<file path="config.mk">
export PLATFORM = ihp-sg13g2
export DESIGN_NAME = multicycle_controller
export DESIGN_NICKNAME = d
export VERILOG_FILES = /design/src/rtl/multicycle_controller.sv
export SDC_FILE = /design/constraint.sdc
export NUM_CORES = 1
export LEC_CHECK = 0
export BUFFER_PORTS_ARGS = -buffer_cell sg13g2_buf_2
export CORE_MARGIN = 35
export CORE_UTILIZATION = 26
export DETAILED_ROUTE_END_ITERATION = 6
export GPL_TIMING_DRIVEN = 0
export PLACE_DENSITY = 0.49
export SYNTH_ARGS = -nofsm -noshare
export SYNTH_HDL_FRONTEND = slang
export SYNTH_SLANG_ARGS = --single-unit
</file>
<file path="constraint.sdc">
create_clock -name clk -period 3.3 [get_ports clk]
set_input_delay 0.33 -clock clk [delete_from_list [all_inputs] [get_ports clk]]
set_output_delay 0.33 -clock clk [all_outputs]
set_load 0.005 [all_outputs]
</file>
<file path="src/rtl/multicycle_controller.sv">
// Main control FSM for the multicycle LEGv8 core.
// Walks each instruction through FETCH/DECODE/EXECUTE/MEMORY/WRITEBACK against a
// variable-latency memory, counts retired instructions and stops on halt or bus error.
module multicycle_controller #(
    parameter int MEM_TIMEOUT = 16,
    parameter int RETIRE_W    = 32
) (
    input  logic                clk,
    input  logic                reset,
    input  logic [10:0]         opcode,
    input  logic                branch_taken,
    input  logic                mem_ready,
    input  logic                halt_req,
    output logic                ir_write,
    output logic                pc_write,
    output logic                pc_src,
    output logic                iord,
    output logic                mem_read,
    output logic                mem_write,
    output logic                alu_src_imm,
    output logic [1:0]          imm_sel,
    output logic                reg_write,
    output logic                mem_to_reg,
    output logic                illegal,
    output logic                bus_error,
    output logic                halted,
    output logic [RETIRE_W-1:0] retired
);

    localparam int            TW       = $clog2(MEM_TIMEOUT) + 1;
    localparam logic [TW-1:0] TMO_LAST = TW'(MEM_TIMEOUT - 1);

    // Opcode fields (instruction[31:21]); narrower formats compare only their top bits.
    localparam logic [10:0] OP_ADD   = 11'b10001011000;
    localparam logic [10:0] OP_SUB   = 11'b11001011000;
    localparam logic [10:0] OP_AND   = 11'b10001010000;
    localparam logic [10:0] OP_ORR   = 11'b10101010000;
    localparam logic [10:0] OP_EOR   = 11'b11001010000;
    localparam logic [10:0] OP_LSL   = 11'b11010011011;
    localparam logic [10:0] OP_LSR   = 11'b11010011010;
    localparam logic [9:0]  OP_ADDI  = 10'b1001000100;
    localparam logic [9:0]  OP_SUBI  = 10'b1101000100;
    localparam logic [9:0]  OP_ANDI  = 10'b1001001000;
    localparam logic [9:0]  OP_ORRI  = 10'b1011001000;
    localparam logic [9:0]  OP_EORI  = 10'b1101001000;
    localparam logic [10:0] OP_LDUR  = 11'b11111000010;
    localparam logic [10:0] OP_STUR  = 11'b11111000000;
    localparam logic [7:0]  OP_CBZ   = 8'b10110100;
    localparam logic [7:0]  OP_CBNZ  = 8'b10110101;
    localparam logic [7:0]  OP_BCOND = 8'b01010100;
    localparam logic [5:0]  OP_B     = 6'b000101;

    typedef enum logic [2:0] {
        S_FETCH, S_DECODE, S_EXECUTE, S_MEMORY, S_WRITEBACK, S_HALT
    } state_t;

    typedef enum logic [2:0] {
        C_R, C_IMM, C_LD, C_ST, C_CB, C_B, C_ILL
    } cls_t;

    state_t              state_q, state_d;
    cls_t                cls_q, cls_d, dec_cls;
    logic [TW-1:0]       tmo_q, tmo_d;
    logic                bus_error_q, bus_error_d;
    logic [RETIRE_W-1:0] retired_q, retired_d;
    logic                tmo_hit, retire, skip;

    assign bus_error = bus_error_q;
    assign retired   = retired_q;

    // Immediate format used by the sign extender for a given class.
    function automatic logic [1:0] imm_fmt(cls_t c);
        case (c)
            C_LD, C_ST: imm_fmt = 2'd1;
            C_CB:       imm_fmt = 2'd2;
            C_B:        imm_fmt = 2'd3;
            default:    imm_fmt = 2'd0;
        endcase
    endfunction

    // Classify the opcode currently held in the IR.
    always_comb begin
        dec_cls = C_ILL;
        if (opcode == OP_ADD || opcode == OP_SUB || opcode == OP_AND || opcode == OP_ORR ||
            opcode == OP_EOR || opcode == OP_LSL || opcode == OP_LSR)
            dec_cls = C_R;
        else if (opcode[10:1] == OP_ADDI || opcode[10:1] == OP_SUBI || opcode[10:1] == OP_ANDI ||
                 opcode[10:1] == OP_ORRI || opcode[10:1] == OP_EORI)
            dec_cls = C_IMM;
        else if (opcode == OP_LDUR)
            dec_cls = C_LD;
        else if (opcode == OP_STUR)
            dec_cls = C_ST;
        else if (opcode[10:3] == OP_CBZ || opcode[10:3] == OP_CBNZ || opcode[10:3] == OP_BCOND)
            dec_cls = C_CB;
        else if (opcode[10:5] == OP_B)
            dec_cls = C_B;
    end

    // Next-state, counters and all strobes from state, class and handshake inputs.
    always_comb begin
        state_d     = state_q;
        cls_d       = cls_q;
        tmo_d       = tmo_q;
        bus_error_d = bus_error_q;
        retired_d   = retired_q;
        ir_write    = 1'b0;
        pc_write    = 1'b0;
        pc_src      = 1'b0;
        iord        = 1'b0;
        mem_read    = 1'b0;
        mem_write   = 1'b0;
        alu_src_imm = 1'b0;
        imm_sel     = 2'd0;
        reg_write   = 1'b0;
        mem_to_reg  = 1'b0;
        illegal     = 1'b0;
        halted      = 1'b0;
        retire      = 1'b0;
        skip        = 1'b0;
        tmo_hit     = !mem_ready && (tmo_q == TMO_LAST);

        case (state_q)
            S_FETCH: begin
                if (tmo_hit) begin
                    // Request is dropped in the timeout cycle itself.
                    bus_error_d = 1'b1;
                    state_d     = S_HALT;
                end else begin
                    mem_read = 1'b1;
                    if (mem_ready) begin
                        ir_write = 1'b1;
                        state_d  = S_DECODE;
                    end else begin
                        tmo_d = tmo_q + TW'(1);
                    end
                end
            end
            S_DECODE: begin
                cls_d   = dec_cls;
                imm_sel = imm_fmt(dec_cls);
                if (dec_cls == C_ILL) begin
                    illegal  = 1'b1;
                    pc_write = 1'b1;
                    skip     = 1'b1;
                end else begin
                    state_d = S_EXECUTE;
                end
            end
            S_EXECUTE: begin
                imm_sel     = imm_fmt(cls_q);
                alu_src_imm = (cls_q == C_IMM) || (cls_q == C_LD) || (cls_q == C_ST);
                case (cls_q)
                    C_LD, C_ST: begin
                        state_d = S_MEMORY;
                        tmo_d   = '0;
                    end
                    C_CB: begin
                        pc_write = 1'b1;
                        pc_src   = branch_taken;
                        retire   = 1'b1;
                    end
                    C_B: begin
                        pc_write = 1'b1;
                        pc_src   = 1'b1;
                        retire   = 1'b1;
                    end
                    default: state_d = S_WRITEBACK;
                endcase
            end
            S_MEMORY: begin
                iord    = 1'b1;
                imm_sel = imm_fmt(cls_q);
                if (tmo_hit) begin
                    bus_error_d = 1'b1;
                    state_d     = S_HALT;
                end else begin
                    mem_read  = (cls_q == C_LD);
                    mem_write = (cls_q != C_LD);
                    if (mem_ready) begin
                        if (cls_q == C_LD) begin
                            state_d = S_WRITEBACK;
                        end else begin
                            pc_write = 1'b1;
                            retire   = 1'b1;
                        end
                    end else begin
                        tmo_d = tmo_q + TW'(1);
                    end
                end
            end
            S_WRITEBACK: begin
                imm_sel    = imm_fmt(cls_q);
                reg_write  = 1'b1;
                mem_to_reg = (cls_q == C_LD);
                pc_write   = 1'b1;
                retire     = 1'b1;
            end
            S_HALT: begin
                halted = 1'b1;
                if (!bus_error_q && !halt_req) begin
                    state_d = S_FETCH;
                    tmo_d   = '0;
                end
            end
            default: state_d = S_FETCH;
        endcase

        // Instruction boundary: halt_req is only honoured here.
        if (retire || skip) begin
            state_d = halt_req ? S_HALT : S_FETCH;
            tmo_d   = '0;
        end
        if (retire)
            retired_d = retired_q + RETIRE_W'(1);

        // Nothing leaves the controller during the reset cycle.
        if (reset) begin
            ir_write    = 1'b0;
            pc_write    = 1'b0;
            pc_src      = 1'b0;
            iord        = 1'b0;
            mem_read    = 1'b0;
            mem_write   = 1'b0;
            alu_src_imm = 1'b0;
            imm_sel     = 2'd0;
            reg_write   = 1'b0;
            mem_to_reg  = 1'b0;
            illegal     = 1'b0;
            halted      = 1'b0;
        end
    end

    // State, class, timeout, sticky bus error and retire count registers.
    always_ff @(posedge clk) begin
        if (reset) begin
            state_q     <= S_FETCH;
            cls_q       <= C_R;
            tmo_q       <= '0;
            bus_error_q <= 1'b0;
            retired_q   <= '0;
        end else begin
            state_q     <= state_d;
            cls_q       <= cls_d;
            tmo_q       <= tmo_d;
            bus_error_q <= bus_error_d;
            retired_q   <= retired_d;
        end
    end

endmodule

</file>
==> metrics.md, run 1 <==
| Metric | Value |
|---|---|
| Cell area power density | `242.3 nW/um2` |
| GRT Overall Usage | `0.03734` |
| Routed wl Metal3 | `5.684 mm` |
| Worst slack on hold paths | `0.2844 ns` |
| Maximum ir drop on the vdd rail | `3.248 mV` |
| Most common cell after layout, fill and taps aside | `buf_2` |
| Per-cell routed wire length | `26.04 um` |
| Yosys reg bits | `44` |
| Seq/Total Area, Yosys | `0.4222` |
| Worst setup path class | `flop to primary output` |
| Placed cell count | `472` |
| Crit path capture type | `primary output` |
| Switching pwr | `420.1 uW` |
| Finished Layout Cells | `485` |
| Tapcells | `0` |
| GR Overflow Total | `0` |
| Fin. max-slew vios | `0` |
| Sequential Power Share | `0.523` |
| Switching Share | `0.2746` |
| Die width | `210.1 um` |
| Clock tree from TritonCTS | `done` |
| Largest net degree at the start of global routing | `9` |
| Setup TNS | `0 ns` |
| Final period util | `0.6259` |
| Clk pwr share | `0.229` |
| Setup slack, reg-to-reg | `1.54 ns` |
| RSZ-0062 raised after global routing | `false` |
| CP required | `2.97 ns` |
| Dpl hpwl | `10.39 mm` |
| Placed instance area | `6080 um2` |
| P&R area growth vs syn | `23.67%` |
| Setup violators final | `0` |
| Worst-Margin Slew | `0.4084 ns` |
| Rows | `36` |
| CTS Hold Bufs | `0` |
| I/O Buffers | `61` |
| Max Clock Freq | `484.1 MHz` |
| Yosys warning total | `1` |
| CTS Buffer Depth | `2` |
| Initial drt markers | `117` |
| DRC | `0` |
| Io pins | `62` |
| Most frequent cells in the layout | `67 x buf_2, 64 x nor2_1, 44 x dfrbpq_1, 44 x tiehi, 30 x xnor2_1` |
| Pleak | `0.8063 uW` |
| Clock sink count | `44` |
| Largest fanout on the critical path | `8` |
| Final ANT Viol Nets | `0` |
| Final min period | `2.066 ns` |
| Max H-tree Level | `3` |
| Core Box Area | `19010 um2` |
| Die area | `44160 um2` |
| Average size of a mapped cell | `14.46 um2` |
| Initial antenna violation count | `0` |
| Starting Density | `0.2686` |
| Vias | `2795` |
| Combinational Power Share | `0.248` |
| Antenna Cells | `0` |
| Crit path capture | `pc_write` |
| Post-CTS Resized | `0` |
| Metal4 WL | `454 um` |
| Share of post-route cells with drive strength above 1 | `0.1794` |
| Area of the multi-input gates | `2671 um2` |
| First-pass GRT wire length | `18.55 mm` |
| P_int | `1109 uW` |
| Hold Crit Class | `flop to flop` |
| Final Hold Fails | `0` |
| Die H | `210.1 um` |
| FF-to-FF Start | `state_q[0]` |
| CTS buffer count | `9` |
| Clock Tree Root | `buf_8` |
| Max-cap viol count | `0` |
| Setup crit start kind | `flop` |
| Filler cell count | `1299` |
| Routability congestion estimate | `0.5353` |
| Worst-path clk slew | `0.03 ns` |
| Yosys cell types | `31` |
| DR pass1 iterations | `4` |
| Max-fanout violation count | `0` |
| Wl on Metal2 | `6.491 mm` |
| Final nets | `499` |
| Register area | `2156 um2` |
| Skew-Pair Late Insertion Delay | `0.18 ns` |
| Number of setup buffers added after CTS | `0` |
| Worst EP arrival | `1.74 ns` |
| Design Area, Final | `6314 um2` |
| Slew headroom | `0.8371` |
| CP Launch Point | `state_q[0]` |
| Reg2reg path depth | `8` |
| Status | `completed` |
| Vias in the first global route | `2650` |
| Synthesized cell area | `5106 um2` |
| RR Endpoint | `tmo_q[3]` |
| DRT Wirelength | `12.63 mm` |
| Clk_skew | `0.005142 ns` |
| Avg Vias per Cell | `5.763` |
| Cells after synthesis | `353` |
## logic make-up after synthesis
| kind of cell | share of synthesized area |
|---|---|
| flip-flops | 0.4222 |
| multiplexers | 0.003554 |
| other | 0.001422 |
| XOR/XNOR | 0.08813 |
| AND/OR/NAND/NOR | 0.3440 |
| AO/OA/AOI/OAI | 0.08738 |
| buffers and inverters | 0.05331 |
## registers in the layout (all words and copies together), names as in the netlist
| signal | count |
|---|---|
| cls_q | 3 |
| tmo_q | 5 |
| retired | 32 |
| bus_error | 1 |
| state_q | 3 |
## critical path: stages, from the launching register on
cell and delay, ns:
dfrbpq_1 0.17, buf_2 0.08, buf_1 0.17, nand2b_1 0.18
nor2_1 0.21, o21ai_1 0.12, nand3b_1 0.23, or2_1 0.21
a21oi_1 0.08, buf_2 0.10
## cells in the mapped netlist
cell | instances | area (um2)
a21o_1 | 1 | 12.70
a21oi_1 | 15 | 136.1
a221oi_1 | 1 | 14.52
a22oi_1 | 6 | 65.09
and2_1 | 3 | 27.22
and3_1 | 4 | 50.80
buf_1 | 11 | 79.83
buf_2 | 6 | 54.43
buf_4 | 2 | 29.03
dfrbpq_1 | 44 | 2156
inv_1 | 20 | 108.9
mux2_1 | 1 | 18.14
nand2_1 | 23 | 166.9
nand2_2 | 1 | 10.89
nand2b_1 | 7 | 63.50
nand3_1 | 13 | 117.9
nand3b_1 | 3 | 38.10
nand4_1 | 9 | 97.98
nor2_1 | 64 | 464.5
nor2b_1 | 12 | 108.9
nor3_1 | 16 | 145.2
nor4_1 | 17 | 185.1
nor4_2 | 7 | 152.4
o21ai_1 | 24 | 217.7
or2_1 | 5 | 45.36
or2_2 | 1 | 10.89
or3_1 | 1 | 12.70
or4_1 | 4 | 58.06
tiehi | 1 | 7.258
xnor2_1 | 30 | 435.5
xor2_1 | 1 | 14.52
## layout make-up
type                    count  area share
multi-input cells         269      0.4230
flip-flops and latches     44      0.3414
repair buffers             76      0.1049
tie cells                  44     0.05057
clock buffers               9     0.03362
plain buffers              19     0.02586
inverters                  20     0.01724
clock inverters             4    0.003448
## power by group through the flow
stage	clock network, uW	logic (uW)	registers [uW]
floorplan	0	250	800
global placement	0	369	806
detailed placement	0	380	807
CTS	365	382	800
global route	382	421	803
finish	351	379	800
## worst min-delay path by stage
| stage | cells after the start | startpoint | end | slack, ns |
|---|---|---|---|---|
| 6_report | 2 | tmo_q[4] | tmo_q[4] | 0.28 |
| 5_1_grt | 2 | tmo_q[4] | tmo_q[4] | 0.32 |
| 4_1_cts | 2 | tmo_q[4] | tmo_q[4] | 0.28 |
| 3_5_place_dp | 2 | tmo_q[4] | tmo_q[4] | 0.28 |
| 3_3_place_gp | 2 | tmo_q[4] | tmo_q[4] | 0.27 |
| 2_1_floorplan | 2 | tmo_q[4] | tmo_q[4] | 0.26 |
## per-layer routing
layer / GRT usage / share of wire / vias to the layer above
Metal3: 0.06073 / 0.45 / 95
Metal4: 0 / 0.036 / 0
Metal2: 0.09172 / 0.51 / 1236
Metal1: - / - / 1464
Metal5: 0 / 0 / -
## through the flow
stage	utilization	total power [uW]	worst slack, ns
after floorplan	-	1050	1.935
after global routing	0.3322	1605	1.059
after CTS	0.3322	1547	1.220
after detailed placement	0.3199	1187	1.426
after global placement	0.3141	1174	1.528
final	0.3322	1530	1.234
No activity file was read; power rests on OpenSTA's default activity.
==> inputs of run 2 (changes only) <==
==> constraint.sdc (replaced) <==
create_clock -name clk -period 2.1 [get_ports clk]
set_input_delay 0.21 -clock clk [delete_from_list [all_inputs] [get_ports clk]]
set_output_delay 0.21 -clock clk [all_outputs]
set_load 0.005 [all_outputs]
==> run 2 against run 1 <==
Highest routed layer unchanged. Critical path type unchanged. Via count grew 0.18%. Die area stayed put. Wire length is 0.38% higher. Clock power grew 56%. Critical path depth is the same.
==> metrics.md, run 2 (synthesis results as in run 1) <==
| Metric | Value |
|---|---|
| CP dominant cell by count | `buf_2` |
| DP Worst Slack | `0.3458 ns` |
| Max H-tree Level | `3` |
| Tapcells | `0` |
| Clock Tree Root | `buf_8` |
| Critical path cell sequence | `buf_2 > buf_1 > nand2b_1 > nor2_1 > o21ai_1 > nand3b_1 > or2_1 > a21oi_1 > buf_2` |
| CP required | `1.89 ns` |
| Avg Vias per Cell | `5.749` |
| Finished Layout Cells | `487` |
| Status | `completed` |
| Core Box Area | `19010 um2` |
| Clock sink count | `44` |
| Largest delay share family, worst path | `simple AND/OR/NAND/NOR gates` |
| Most frequent cells in the layout | `67 x buf_2, 64 x nor2_1, 44 x dfrbpq_1, 44 x tiehi, 30 x xnor2_1` |
| Design Area, Final | `6329 um2` |
| Setup TNS | `0 ns` |
| Worst path max stage delay | `0.21 ns` |
| Hold Crit Class | `input pin to flop` |
| Pleak | `0.8057 uW` |
| Dpl hpwl | `10.39 mm` |
| Slew headroom | `0.8339` |
| Max Clock Freq | `529.5 MHz` |
| Vias | `2800` |
| Largest fanout on the critical path | `8` |
| RSZ-0062 raised after global routing | `false` |
| Cell area power density | `381.1 nW/um2` |
| Rows | `36` |
| Placed cell count | `472` |
| Worst path slowest cell | `nor2_1` |
| GR Overflow Total | `0` |
| Per-cell routed wire length | `26.03 um` |
| Final ANT Viol Nets | `0` |
| CTS buffer count | `9` |
| Max-cap viol count | `0` |
| DRC | `0` |
| Skew-Pair Late Insertion Delay | `0.18 ns` |
| Worst setup path class | `flop to primary output` |
| Hold Path Origin | `halt_req` |
| Final nets | `501` |
| Initial antenna violation count | `0` |
| Io pins | `62` |
| Number of flip-flops in the largest register | `32` |
| Maximum ir drop on the vdd rail | `5.055 mV` |
| DRT Wirelength | `12.68 mm` |
| Worst-Margin Slew | `0.4165 ns` |
| Starting Density | `0.2686` |
| Fin. max-slew vios | `0` |
| Worst Path Buf+Inv | `3` |
| Setup violators final | `0` |
| Worst EP arrival | `1.68 ns` |
| DR pass1 iterations | `4` |
| Max-fanout violation count | `0` |
| FF-to-FF Start | `state_q[0]` |
| Clk_skew | `0.005368 ns` |
| Clock tree from TritonCTS | `done` |
| CP Launch Point | `state_q[0]` |
| GRT Overall Usage | `0.03734` |
| P&R area growth vs syn | `23.95%` |
| Crit path capture type | `primary output` |
| Most common cell after layout, fill and taps aside | `buf_2` |
| Die area | `44160 um2` |
| Antenna Cells | `0` |
| I/O Buffers | `61` |
| Worst Slack Setup Final | `0.2114 ns` |
| Largest net degree at the start of global routing | `9` |
| Die width | `210.1 um` |
| Vias in the first global route | `2650` |
| CTS Hold Bufs | `0` |
| Die H | `210.1 um` |
| Share of post-route cells with drive strength above 1 | `0.1786` |
| CTS Buffer Depth | `2` |
| Setup crit start kind | `flop` |
| Final period util | `0.8993` |
| Final min period | `1.889 ns` |
| First-pass GRT wire length | `18.55 mm` |
| Worst-path clk slew | `0.03 ns` |
| Initial drt markers | `140` |
| Routability congestion estimate | `0.5353` |
| Final Hold Fails | `0` |
| Placed instance area | `6080 um2` |
run 2: through the flow:
step | power, uW | util | hold WS (ns)
finish | 2412 | 0.3330 | 0.2741
detailed placement | 1866 | 0.3199 | 0.2755
global route | 2531 | 0.3330 | 0.2659
floorplan | 1650 | - | 0.2563
CTS | 2431 | 0.3322 | 0.2529
global placement | 1846 | 0.3141 | 0.2699
run 2: tightest hold or removal path, delay by kind of cell:
kind / cells / cell delay (ns)
buffers and inverters: 1 / 0.09
AND/OR/NAND/NOR: 1 / 0.06
AO/OA/AOI/OAI: 1 / 0.05
run 2: worst paths after layout:
path | end | slack, ns | cells after the start
worst min register to register | tmo_q[4] | 0.28 | 2
worst max register to register | tmo_q[3] | 0.34 | 9
worst min-delay path | state_q[0] | 0.27 | 3
worst max-delay path | pc_write | 0.21 | 9
run 2: power by group:
part / switching, uW / internal (uW)
logic: 400 / 207
registers: 36.1 / 1220
clock network: 226 / 321
total: 662 / 1750
run 2: area by class of cell:
| cell class | instances | area, um2 |
|---|---|---|
| fill | 1298 | 12680 |
| clock buffer | 9 | 212.3 |
| tie | 44 | 319.3 |
| clock inverter | 4 | 21.77 |
| buffer | 19 | 163.3 |
| inverter | 20 | 108.9 |
| timing repair buffer | 78 | 676.8 |
| sequential | 44 | 2156 |
| multi-input combinational | 269 | 2671 |
run 2: repair_timing:
item,in CTS,in global routing
setup buffers,0,2
hold endpoints to repair,0,0
resized for setup,0,0
setup endpoints to repair,0,2
run 2: layer usage:
layer / track usage / vias to the layer above / part of all wire / wire (um)
Metal1: - / 1469 / - / -
Metal2: 0.09172 / 1244 / 0.52 / 6601
Metal3: 0.06073 / 87 / 0.45 / 5700
Metal4: 0 / 0 / 0.030 / 376
Metal5: 0 / - / 0 / 0
==> inputs of run 3 (changes only) <==
--- a/config.mk
+++ b/config.mk
@@ -8,6 +8,7 @@
 export BUFFER_PORTS_ARGS = -buffer_cell sg13g2_buf_2
 export CORE_MARGIN = 35
 export CORE_UTILIZATION = 26
+export CTS_BUF_LIST = sg13g2_buf_16
 export DETAILED_ROUTE_END_ITERATION = 6
 export GPL_TIMING_DRIVEN = 0
 export PLACE_DENSITY = 0.49
==> run 3 against run 2 <==
Non-clock buffer count fell by 2. Power rose by 15%. Register-to-register slack improved by 0.02 ns. Global-route usage barely moved. Combinational power fell by 2%. Core utilization rose by 0.95 points. Cell count fell by 0.41%. Maximum frequency fell by 2.1%. Sequential power barely moved. Largest cell class unchanged. Critical path depth did not move.
==> metrics.md, run 3 (synthesis results as in run 1) <==
| Metric | Value |
|---|---|
| P&R area growth vs syn | `27.51%` |
| Cell area power density | `424.4 nW/um2` |
| CP required | `1.89 ns` |
| DR pass1 iterations | `4` |
| Maximum ir drop on the vdd rail | `6.595 mV` |
| Initial antenna violation count | `0` |
| Critical path cell sequence | `buf_2 > buf_1 > nand2b_1 > nor2_1 > o21ai_1 > nand3b_1 > or2_1 > a21oi_1 > buf_2` |
| Max Clock Freq | `518.2 MHz` |
| Max-fanout violation count | `0` |
| GR Overflow Total | `0` |
| Worst setup path class | `flop to primary output` |
| Vias | `2795` |
| CP dominant cell by count | `buf_2` |
| Setup TNS | `0 ns` |
| Number of flip-flops in the largest register | `32` |
| Final min period | `1.930 ns` |
| Number of setup buffers added after CTS | `0` |
| Fin. max-slew vios | `0` |
| DRT Wirelength | `12.61 mm` |
| CTS Buffer Depth | `2` |
| Worst Path Buf+Inv | `3` |
| Slew headroom | `0.8376` |
| Avg Vias per Cell | `5.763` |
| Worst EP arrival | `1.72 ns` |
| Metal2 Usage GRT | `0.09376` |
| CTS Hold Bufs | `0` |
| Routability congestion estimate | `0.5353` |
| Antenna Cells | `0` |
| Die H | `210.1 um` |
| Status | `completed` |
| Filler cell count | `1284` |
| Initial drt markers | `131` |
| Share of post-route cells with drive strength above 1 | `0.1794` |
| RSZ-0062 raised after global routing | `false` |
| Final nets | `499` |
| Core Box Area | `19010 um2` |
| GRT busiest layer | `Metal2` |
| Largest net degree at the start of global routing | `9` |
| Final period util | `0.9190` |
| GRT Overall Usage | `0.03742` |
| Vias in the first global route | `2643` |
| DRC | `0` |
| Finished Layout Cells | `485` |
| Post-CTS Resized | `0` |
| Die area | `44160 um2` |
| Final ANT Viol Nets | `0` |
| GR Metal3 Demand/Resource | `0.05942` |
| Skew-Pair Late Insertion Delay | `0.16 ns` |
| Clock Tree Root | `buf_16` |
| Clock sink count | `44` |
| Worst path max stage delay | `0.23 ns` |
| Most common cell after layout, fill and taps aside | `buf_2` |
| Worst-Margin Slew | `0.4072 ns` |
| Rows | `36` |
| Final Hold Fails | `0` |
| Placed cell count | `472` |
| Clk_skew | `0.006144 ns` |
| Setup violators final | `0` |
| Worst-path clk slew | `0.02 ns` |
| Placed instance area | `6080 um2` |
| Pleak | `0.8003 uW` |
| Hold Crit Class | `flop to flop` |
| Grt Metal4 use | `0` |
| Most frequent cells in the layout | `67 x buf_2, 64 x nor2_1, 44 x dfrbpq_1, 44 x tiehi, 30 x xnor2_1` |
| Largest delay share family, worst path | `simple AND/OR/NAND/NOR gates` |
| Worst path slowest cell | `nand3b_1` |
| Tapcells | `0` |
| Setup crit start kind | `flop` |
| Dpl hpwl | `10.39 mm` |
| Largest fanout on the critical path | `8` |
| Io pins | `62` |
| First-pass GRT wire length | `18.55 mm` |
| Per-cell routed wire length | `26.01 um` |
| Design Area, Final | `6510 um2` |
| Crit path capture type | `primary output` |
| Final core area utilization | `0.3425` |
| Die width | `210.1 um` |
| Max-cap viol count | `0` |
| Starting Density | `0.2686` |
| Worst slack on hold paths | `0.2805 ns` |
| Max H-tree Level | `3` |
| Clock tree from TritonCTS | `done` |
| I/O Buffers | `61` |
| CTS buffer count | `9` |
run 3: changes by cell type in the layout (fill, tap and decap cells not counted), sizes merged:
cell	delta
buf	-2
run 3: through the flow:
step	setup slack, ns	power, uW
6_report	0.1702	2763
2_1_floorplan	0.7350	1650
3_5_place_dp	0.3458	1866
4_1_cts	0.1580	2782
3_3_place_gp	0.4484	1846
5_1_grt	0.002962	2881
run 3: worst paths after layout:
kind | cells after the start | startpoint | endpoint | slack [ns]
hold reg to reg | 2 | tmo_q[4] | tmo_q[4] | 0.28
setup / recovery | 9 | state_q[0] | pc_write | 0.17
hold / removal | 2 | tmo_q[4] | tmo_q[4] | 0.28
setup reg to reg | 8 | state_q[0] | tmo_q[3] | 0.36
run 3: final cells by class:
type / instances / area (um2) / share of cell area
clock inverters: 4 / 21.77 / 0.003344
repair buffers: 76 / 662.3 / 0.1017
inverters: 20 / 108.9 / 0.01672
tie cells: 44 / 319.3 / 0.04905
flip-flops and latches: 44 / 2156 / 0.3311
plain buffers: 19 / 163.3 / 0.02508
clock buffers: 9 / 408.2 / 0.06271
multi-input cells: 269 / 2671 / 0.4103
run 3: where the power goes:
group | total [uW] | internal (uW) | switching [uW]
Sequential | 1260 | 1220 | 36.1
Combinational | 597 | 201 | 396
Clock | 907 | 628 | 278
run 3: layer usage:
| layer | vias up | wire (um) |
|---|---|---|
| Metal1 | 1463 | - |
| Metal2 | 1233 | 6530 |
| Metal3 | 99 | 5668 |
| Metal4 | 0 | 415 |
| Metal5 | - | 0 |
run 3: worst min-delay path, delay by kind of cell (launching register included):
kind / cells / cell delay (ns)
flip-flops: 1 / 0.18
AO/OA/AOI/OAI: 1 / 0.04
AND/OR/NAND/NOR: 1 / 0.03
